$ cat src/rtl/pipe_stage_reg.sv
// Generic pipeline stage register: valid/ready payload with optional 2-entry skid buffer and flush-to-bubble.
// Optional macro PIPE_STAGE_STATS_EN adds stall_cnt/flush_cnt statistics outputs.
module pipe_stage_reg #(
    parameter int                DATA_W     = 32,
    parameter logic [DATA_W-1:0] BUBBLE_VAL = {DATA_W{1'b0}},
    parameter int                SKID       = 1
) (
    input  logic              clk,
    input  logic              rst,
    input  logic              flush,
    input  logic              in_valid,
    output logic              in_ready,
    input  logic [DATA_W-1:0] in_data,
    output logic              out_valid,
    input  logic              out_ready,
    output logic [DATA_W-1:0] out_data,
    output logic [1:0]        occupancy
`ifdef PIPE_STAGE_STATS_EN
    ,
    output logic [31:0]       stall_cnt,
    output logic [31:0]       flush_cnt
`endif
);

    logic              m_valid_reg, m_valid_next;
    logic [DATA_W-1:0] m_data_reg,  m_data_next;
    logic              s_valid_reg, s_valid_next;
    logic [DATA_W-1:0] s_data_reg,  s_data_next;
    logic              in_fire;
    logic              out_fire;

    assign in_fire  = in_valid & in_ready;
    assign out_fire = m_valid_reg & out_ready;

    generate
        if (SKID != 0) begin : gen_ready_skid
            // Ready depends only on the skid register, breaking the downstream ready path.
            assign in_ready = ~rst & ~s_valid_reg;
        end else begin : gen_ready_pass
            assign in_ready = ~rst & (~m_valid_reg | out_ready);
        end
    endgenerate

    always_comb begin
        m_valid_next = m_valid_reg;
        m_data_next  = m_data_reg;
        s_valid_next = s_valid_reg;
        s_data_next  = s_data_reg;
        if (flush) begin
            // Incoming entry is accepted but dropped along with everything held.
            m_valid_next = 1'b0;
            s_valid_next = 1'b0;
            m_data_next  = BUBBLE_VAL;
            s_data_next  = BUBBLE_VAL;
        end else if (SKID != 0) begin
            if (!m_valid_reg || out_fire) begin
                if (s_valid_reg) begin
                    m_valid_next = 1'b1;
                    m_data_next  = s_data_reg;
                    s_valid_next = in_fire;
                    if (in_fire) begin
                        s_data_next = in_data;
                    end
                end else if (in_fire) begin
                    m_valid_next = 1'b1;
                    m_data_next  = in_data;
                end else begin
                    m_valid_next = 1'b0;
                end
            end else if (in_fire) begin
                s_valid_next = 1'b1;
                s_data_next  = in_data;
            end
        end else begin
            if (in_fire) begin
                m_valid_next = 1'b1;
                m_data_next  = in_data;
            end else if (out_fire) begin
                m_valid_next = 1'b0;
            end
        end
    end

    always_ff @(posedge clk or posedge rst) begin
        if (rst) begin
            m_valid_reg <= 1'b0;
            m_data_reg  <= BUBBLE_VAL;
            s_valid_reg <= 1'b0;
            s_data_reg  <= BUBBLE_VAL;
        end else begin
            m_valid_reg <= m_valid_next;
            m_data_reg  <= m_data_next;
            s_valid_reg <= s_valid_next;
            s_data_reg  <= s_data_next;
        end
    end

    assign out_valid = m_valid_reg;
    assign out_data  = m_valid_reg ? m_data_reg : BUBBLE_VAL;
    assign occupancy = {1'b0, m_valid_reg} + {1'b0, s_valid_reg};

`ifdef PIPE_STAGE_STATS_EN
    always_ff @(posedge clk or posedge rst) begin
        if (rst) begin
            stall_cnt <= 32'd0;
            flush_cnt <= 32'd0;
        end else begin
            if (m_valid_reg && !out_ready) begin
                stall_cnt <= stall_cnt + 32'd1;
            end
            if (flush) begin
                flush_cnt <= flush_cnt + 32'd1;
            end
        end
    end
`endif

endmodule
$ cat config.mk
export PLATFORM = asap7
export DESIGN_NAME = pipe_stage_reg
export DESIGN_NICKNAME = d
export VERILOG_FILES = /design/src/rtl/pipe_stage_reg.sv
export SDC_FILE = /design/constraint.sdc
export NUM_CORES = 1
export LEC_CHECK = 0
export BUFFER_PORTS_ARGS = -buffer_cell BUFx2_ASAP7_75t_R
export CORE_MARGIN = 2
export CORE_UTILIZATION = 57
export CORNER = WC
export CTS_CLUSTER_DIAMETER = 40
export DETAILED_ROUTE_END_ITERATION = 6
export PLACE_DENSITY = 0.83
export SYNTH_ARGS = -nofsm -noshare
export SYNTH_HDL_FRONTEND = slang
export SYNTH_SLANG_ARGS = --single-unit
$ cat constraint.sdc
# times in ps, capacitances in fF
create_clock -name clk -period 500 [get_ports clk]
set_input_delay 50 -clock clk [delete_from_list [all_inputs] [get_ports clk]]
set_output_delay 50 -clock clk [all_outputs]
set_load 2 [all_outputs]
==> flow_summary.ini, run 1 <==
[place]
dpl-instance-area_um2 = 57.3
io_buffers = 72
gp_congestion = 0.552
dp_hpwl_um = 738

[setup_path]
startpoint_type = register
worst_ep_required_time_ps = 450
endpoint_kind = primary output
slowest_stage = DFFASRHQNx1
slowest_delay_ps = 118
crit_chain = BUFx3 > XOR2x2 > BUFx2
critPathMaxFanout = 35
r2r_slack_ps = 106
r2r_cells = 4
rr_endpoint = m_data_reg[7]$_DFFE_PP0P_
r2r_start = s_valid_reg$_DFFE_PP0P_
cp-startpoint = out_valid$_DFFE_PP0P_
crit_path_end = occupancy[0]
critPathArrivalTime_ps = 432
setup.worst_path.class = reg2out

[timing]
rsz0062_at_grt = false
hold_violations = 0
tightestPinTransition_ps = 202
drv_slew = 0
fmax_mhz = 2070
clock_skew_ps = 10.4
slew_headroom_pct = 36.8
min_period_over_period_pct = 96.4
period_needed_ps = 482
setup_viol = 0
finalSetupTns_ps = 0

[drt]
drt-initial-drc-count = 167
vias = 3813
post-route-drc-count = 0
via_per_inst = 6.26
wl_per_cell_um = 1.84
firstDrtPassIters = 3
drt_wl_total_um = 1120
ant_nets = 0

[flow_run]
max_cap_viol_count = 0

[finish]
final_common_cell = BUFx2
area.growth.synth_to_final_pct = 24.3
n_fill_cell = 420
fin_nets = 573
antenna_cells = 0
final_area_um2 = 63.7
drive_above_1_share_pct = 38.3
mostFrequentLayoutCells = BUFx2, INVx1, NOR2x1, DFFASRHQNx1, TIEHIx1

[cts]
htree_levels = 3
path_clk_slew_ps = 53
cts.sinks = 66
ctsResizeCount = 0
cts_tree = done
cts_setup_buffers = 0
cts-root-buf = BUFx2
cts.hold.buffers_added = 46
numCtsBuffers = 9
insertion_delay_ps = 99
cts_buffer_depth = 2

[pwr]
leakage_uw = 0.621
peakVddDrop_uv = 1220
power_density_mw_per_mm2 = 2950

[synth]
syn_area_um2 = 51.2
ys_ff_latch = 66
yosysSeqAreaShare_pct = 48.8
netlist_instances = 367
syn_avg_cell_area_um2 = 0.140
async_flop_share_pct = 100
synth-main-ff-cell = DFFASRHQNx1
synth.distinct_cells = 20
yosysWarnings = 1

[floorplanning]
ios = 73
rows = 34
die_h_um = 13.5
fp.dieW_um = 13.5
core_um2 = 86.3
die_area_um2 = 182
initial_core_util_pct = 59.4

[global_routing]
grt_pass1_vias = 3473
grt_pass1_wl_um = 1720
grt_max_degree = 36
grt-ovfl-total = 0
track_usage_pct = 7.26

[worst_hold_path]
hp-class = in2async

[run_status]
status = finished, final reports clean
[logic make-up (layout without fill, tap and decap cells)]
group,count (synthesis),in the layout,share of synthesized area [%]
AO/OA/AOI/OAI,100,100,22.6
buffers and inverters,127,236,15.4
other,1,66,0.0854
AND/OR/NAND/NOR,72,72,12.7
XOR/XNOR,1,1,0.313
flip-flops,66,66,48.8
[stage by stage]
stage	hold WS (ps)	util, %	std cells	worst slack, ps	power, µW
3_3_place_gp	80.3	66.4	524	125	110
5_1_grt	13.3	73.8	609	1.40	194
2_1_floorplan	58.5	-	432	43.4	106
4_1_cts	0.0280	71.9	586	16.1	185
3_5_place_dp	81.8	66.4	524	119	110
6_report	22.1	73.8	609	17.9	188
[routing by layer]
metal	part of all wire [%]	wire length, µm	global-route usage (%)	vias to the layer above
M1	-	-	-	1449
M6	0	0	0	0
M5	5.2	58	3.13	0
M2	32	361	15.2	2019
M7	0	0	0	-
M4	12	137	2.56	56
M3	50	561	14.6	289
[Yosys cell counts, types with 2 or more instances]
| library cell | count | area share (%) |
|---|---|---|
| INVx1 | 67 | 5.7 |
| DFFASRHQNx1 | 66 | 49 |
| NOR2x1 | 66 | 11 |
| BUFx2 | 42 | 6.0 |
| AO21x1 | 32 | 5.5 |
| AO32x1 | 32 | 7.3 |
| AO22x2 | 30 | 8.5 |
| BUFx3 | 11 | 1.9 |
| BUFx6f | 6 | 1.7 |
| OA21x2 | 3 | 0.60 |
| AO22x1 | 2 | 0.51 |
| NOR2x2 | 2 | 0.57 |
[layout make-up]
cell class	count	area, µm²	area share [%]
sequential	66	25.0	39.3
multi-input combinational	173	18.3	28.7
timing repair buffer	152	11.2	17.5
inverter	68	3.00	4.72
tie	66	2.89	4.54
tap	68	1.98	3.11
clock buffer	10	0.860	1.35
clock inverter	6	0.481	0.756
[how the worst min path moves through the flow]
stage | startpoint | depth (start not counted) | endpoint | slack (ps)
floorplan | in_data[0] | 1 | s_data_reg[0]$_DFFE_PP0P_ | 59
global placement | rst | 2 | s_data_reg[25]$_DFFE_PP0P_ | 80
global route | in_data[1] | 4 | s_data_reg[1]$_DFFE_PP0P_ | 13
finish | rst | 4 | m_data_reg[25]$_DFFE_PP0P_ | 22
CTS | in_data[16] | 3 | s_data_reg[16]$_DFFE_PP0P_ | 0.03
detailed placement | rst | 2 | m_data_reg[25]$_DFFE_PP0P_ | 82
[report_power, final]
part           switching [µW]  internal, µW
clock                    46.9          25.4
combinational            20.1          16.1
sequential               2.88          75.7
total                    69.9           117
[worst max-delay path: cells and delay by family, from the launching register on]
| family | cells | cell delay, ps |
|---|---|---|
| xor gates and xnor gates | 1 | 78 |
| buffers and inverters | 2 | 135 |
| DFF | 1 | 118 |
Note: power is estimated with default switching activity, not from simulation.
==> run 2, diff against run 1 <==
- BUFFER_PORTS_ARGS: -buffer_cell BUFx2_ASAP7_75t_R -> -buffer_cell BUFx4_ASAP7_75t_R
- SETUP_SLACK_MARGIN: not set -> 50.0
- clock period: 500 -> 530 ps (I/O delays scaled with it)
==> flow_summary.ini, run 2 (synthesis gave the netlist of run 1 again) <==
[run_status]
status = finished, final reports clean

[drt]
post-route-drc-count = 0
drt-initial-drc-count = 117
vias = 3674
firstDrtPassIters = 4
via_per_inst = 6.40
wl_per_cell_um = 1.87
drt_wl_total_um = 1070
ant_nets = 0

[setup_path]
startpoint_type = register
critPathMaxFanout = 35
rr_endpoint = m_data_reg[0]$_DFFE_PP0P_
critPathArrivalTime_ps = 410
setup.worst_path.class = reg2out
r2r_cells = 4
r2r_slack_ps = 148
r2r_start = out_valid$_DFFE_PP0P_
worst_ep_required_time_ps = 477
endpoint_kind = primary output

[finish]
final_common_cell = BUFx4
drive_above_1_share_pct = 34.0
area.growth.synth_to_final_pct = 23.6
antenna_cells = 0
n_fill_cell = 454
mostFrequentLayoutCells = BUFx4, INVx1, NOR2x1, DFFASRHQNx1, TIEHIx1
fin_nets = 538

[cts]
numCtsBuffers = 9
cts_buffer_depth = 2
cts.sinks = 66
path_clk_slew_ps = 57
insertion_delay_ps = 96
htree_levels = 3
cts-root-buf = BUFx2
cts_tree = done

[worst_hold_path]
worstHoldPathCells = 3
hold_end = s_data_reg[18]$_DFFE_PP0P_
min_from = in_data[18]
hp-class = in2reg

[global_routing]
grt_pass1_vias = 3479
grt_pass1_wl_um = 1720
grt-ovfl-total = 0
track_usage_pct = 7.27
grt_max_degree = 39

[pwr]
leakage_uw = 0.680
power_density_mw_per_mm2 = 2760
peakVddDrop_uv = 1230

[timing]
drv_slew = 0
hold_ws_ps = 13.9
finalSetupTns_ps = 0
hold_violations = 0
min_period_over_period_pct = 87.4
fmax_mhz = 2160
clock_skew_ps = 9.27
tightestPinTransition_ps = 232
period_needed_ps = 463
slew_headroom_pct = 27.5
rsz0062_at_grt = false
setup_viol = 0

[place]
dp_hpwl_um = 751
gp_congestion = 0.554
io_buffers = 72

[flow_run]
max_cap_viol_count = 0

[floorplanning]
fp.dieW_um = 13.5
ios = 73
initial_core_util_pct = 59.4
die_h_um = 13.5
rows = 34
die_area_um2 = 182
core_um2 = 86.3
==> run 2: how the worst max path moves through the flow <==
| stage | startpoint | slack, ps | endpoint | cells past startpoint |
|---|---|---|---|---|
| 6_report | out_valid$_DFFE_PP0P_ | 67 | occupancy[0] | 3 |
| 3_5_place_dp | s_valid_reg$_DFFE_PP0P_ | 139 | occupancy[0] | 3 |
| 5_1_grt | out_valid$_DFFE_PP0P_ | 58 | occupancy[0] | 3 |
| 4_1_cts | out_valid$_DFFE_PP0P_ | 56 | occupancy[0] | 3 |
| 2_1_floorplan | rst | 70 | s_data_reg[0]$_DFFE_PP0P_ | 5 |
| 3_3_place_gp | s_valid_reg$_DFFE_PP0P_ | 145 | occupancy[0] | 3 |
==> run 2: area by class of cell <==
class | instances | area, µm² | area share, %
multi-input cells | 173 | 18.3 | 28.9
flip-flops and latches | 66 | 25.0 | 39.5
clock buffers | 10 | 0.831 | 1.31
tie cells | 66 | 2.89 | 4.56
repair buffers | 117 | 10.8 | 17.1
well taps | 68 | 1.98 | 3.13
clock inverters | 6 | 0.496 | 0.783
inverters | 68 | 3.00 | 4.74
==> run 2: worst max-delay path, stage by stage (launching register included) <==
cell         delay [ps]
DFFASRHQNx1         122
BUFx6f               62
XOR2x2               72
BUFx4                37
==> run 2: where the power goes <==
part           internal, µW  leakage (µW)  switching [µW]  total [µW]
logic                  15.6         0.537            18.0        34.2
clock network          22.9        0.0196            43.5        66.4
registers              71.4         0.123            2.61        74.1
total                   110         0.680            64.2         175
==> run 2: layer usage <==
| metal | share of wire [%] | wire length [µm] | vias to the layer above | GRT usage [%] |
|---|---|---|---|---|
| M3 | 49 | 527 | 303 | 14.9 |
| M6 | 0 | 0 | 0 | 0 |
| M4 | 13 | 140 | 64 | 2.64 |
| M1 | - | - | 1379 | - |
| M5 | 5.9 | 63 | 0 | 3.15 |
| M2 | 32 | 342 | 1928 | 14.8 |
| M7 | 0 | 0 | - | 0 |
==> run 2: metrics by stage <==
step,util (%),power [µW],worst slack (ps),instance area (µm²),instances
floorplan,-,100,70.4,54.1,432
global placement,68.8,107,145,59.3,523
detailed placement,68.8,107,139,59.3,523
CTS,73.2,175,56.5,63.1,572
global route,73.4,181,58.3,63.3,574
finish,73.4,175,66.7,63.3,574
==> run 2: what timing repair did <==
action	in CTS	in global routing
setup buffers	1	0
hold endpoints to repair	32	2
setup endpoints to repair	15	4
resized for setup	5	2
hold buffers	32	2
==> run 3, diff against run 2 <==
- BUFFER_PORTS_ARGS: -buffer_cell BUFx4_ASAP7_75t_R -> not set
- CORE_UTILIZATION: 57 -> 63
- DONT_BUFFER_PORTS: not set -> 1
- PLACE_DENSITY: 0.83 -> 0.82
- SLEW_MARGIN: not set -> 20
==> flow_summary.ini, run 3 (synthesis gave the netlist of run 1 again) <==
[run_status]
status = finished, final reports clean

[cts]
cts_tree = done
numCtsBuffers = 9
cts.sinks = 66
cts-root-buf = BUFx2
cts_buffer_depth = 2
path_clk_slew_ps = 53
cts_setup_buffers = 0
insertion_delay_ps = 95
htree_levels = 3

[global_routing]
grt_pass1_vias = 3255
grt-ovfl-total = 0
track_usage_pct = 7.44
grt_max_degree = 45
grt_pass1_wl_um = 1630

[floorplanning]
ios = 73
die_h_um = 13.0
initial_core_util_pct = 66.1
rows = 32
fp.dieW_um = 13.0
core_um2 = 77.4
die_area_um2 = 169

[setup_path]
r2r_start = s_valid_reg$_DFFE_PP0P_
startpoint_type = register
endpoint_kind = primary output
r2r_cells = 5
slowest_delay_ps = 117
path_buf_inv = 1
critPathArrivalTime_ps = 397
slowest_stage = DFFASRHQNx1
worst_ep_required_time_ps = 477
rr_endpoint = s_data_reg[14]$_DFFE_PP0P_
critPathMaxFanout = 35
r2r_slack_ps = 129
setup.worst_path.class = reg2out
crit_chain = BUFx3 > XOR2x2
cp_top_family = flip-flops

[finish]
antenna_cells = 0
mostFrequentLayoutCells = BUFx2, INVx1, NOR2x1, DFFASRHQNx1, TIEHIx1
fin_nets = 507
area.growth.synth_to_final_pct = 14.8
final_common_cell = BUFx2
n_fill_cell = 362
drive_above_1_share_pct = 29.5

[worst_hold_path]
worstHoldPathCells = 3
min_from = in_data[19]
hold_end = s_data_reg[19]$_DFFE_PP0P_
hp-class = in2reg

[timing]
drv_slew = 0
tightestPinTransition_ps = 242
finalSetupTns_ps = 0
clock_skew_ps = 7.90
min_period_over_period_pct = 85.0
setup_viol = 0
fmax_mhz = 2220
slew_headroom_pct = 24.3
rsz0062_at_grt = false
setup_ws_ps = 79.7
period_needed_ps = 450
hold_violations = 0

[pwr]
peakVddDrop_uv = 1000
combPwrFrac_pct = 15.9
p_sw_uw = 58.1
switching_share_pct = 33.3
power_density_mw_per_mm2 = 2970
power.internal_uw = 116
p_seq_share_pct = 42.5
leakage_uw = 0.557
clkPwrFrac_pct = 41.6

[drt]
drt_wl_total_um = 1030
ant_nets = 0
via_per_inst = 6.62
drt-initial-drc-count = 72
firstDrtPassIters = 4
wl_per_cell_um = 1.91
post-route-drc-count = 0
vias = 3562

[place]
gp_congestion = 0.547
dp_slack_ps = 128
io_buffers = 0
dp_hpwl_um = 701

[flow_run]
max_cap_viol_count = 0
-- run 3: area by class of cell --
type	instances	area (µm²)	area share, %
repair buffers	86	6.31	10.7
well taps	64	1.87	3.17
tie cells	66	2.89	4.91
clock buffers	14	1.39	2.35
flip-flops and latches	66	25.0	42.5
multi-input cells	173	18.3	31.1
inverters	68	3.00	5.11
clock inverters	1	0.0729	0.124
-- run 3: repair_timing --
| action | 4_1_cts | 5_1_grt |
|---|---|---|
| gates resized for setup | 1 | 0 |
| endpoints found under the setup margin | 1 | 0 |
| endpoints found under the hold margin | 88 | 7 |
| hold buffers | 70 | 7 |
-- run 3: power groups by stage --
stage	Sequential [µW]	Combinational, µW	Clock (µW)
after floorplan	76.1	24.0	0
after global placement	76.4	21.1	0
after detailed placement	76.5	21.4	0
after CTS	74.2	26.9	72.3
after global routing	74.4	29.4	76.7
final	74.2	27.7	72.6
-- run 3: per-layer routing --
metal / track usage, % / wire length, µm / part of all wire, % / up-vias
M7: 0 / 0 / 0 / -
M6: 0 / 0 / 0 / 0
M5: 3.66 / 67 / 6.5 / 0
M4: 2.52 / 142 / 14 / 56
M3: 14.1 / 480 / 47 / 322
M2: 16.4 / 336 / 33 / 1868
M1: - / - / - / 1316
-- run 3: worst register-to-register path: stages (launching register included) --
cell and delay [ps]:
DFFASRHQNx1 133, AND2x4 47, AND4x1 51, BUFx2 63, AO22x2 50, BUFx2 29
-- run 3: worst max path at each step --
| stage | startpoint | end | slack (ps) | depth (start not counted) |
|---|---|---|---|---|
| floorplan | rst | s_data_reg[0]$_DFFE_PP0P_ | 70 | 5 |
| global placement | s_valid_reg$_DFFE_PP0P_ | m_data_reg[1]$_DFFE_PP0P_ | 143 | 4 |
| detailed placement | s_valid_reg$_DFFE_PP0P_ | m_data_reg[17]$_DFFE_PP0P_ | 128 | 4 |
| CTS | out_valid$_DFFE_PP0P_ | occupancy[0] | 75 | 2 |
| global route | out_valid$_DFFE_PP0P_ | occupancy[0] | 61 | 2 |
| finish | out_valid$_DFFE_PP0P_ | occupancy[0] | 80 | 2 |
-- run 3: stage by stage --
| stage | util [%] | power (µW) | std cells | hold WS [ps] | cell area (µm²) |
|---|---|---|---|---|---|
| after CTS | 75.3 | 173 | 531 | 0.424 | 58.3 |
| after detailed placement | 66.8 | 97.8 | 446 | 58.6 | 51.7 |
| after floorplan | - | 100 | 432 | 61.5 | 54.1 |
| after global placement | 66.8 | 97.5 | 446 | 58.2 | 51.7 |
| final | 75.9 | 174 | 538 | 5.50 | 58.8 |
| after global routing | 75.9 | 181 | 538 | 0.139 | 58.8 |
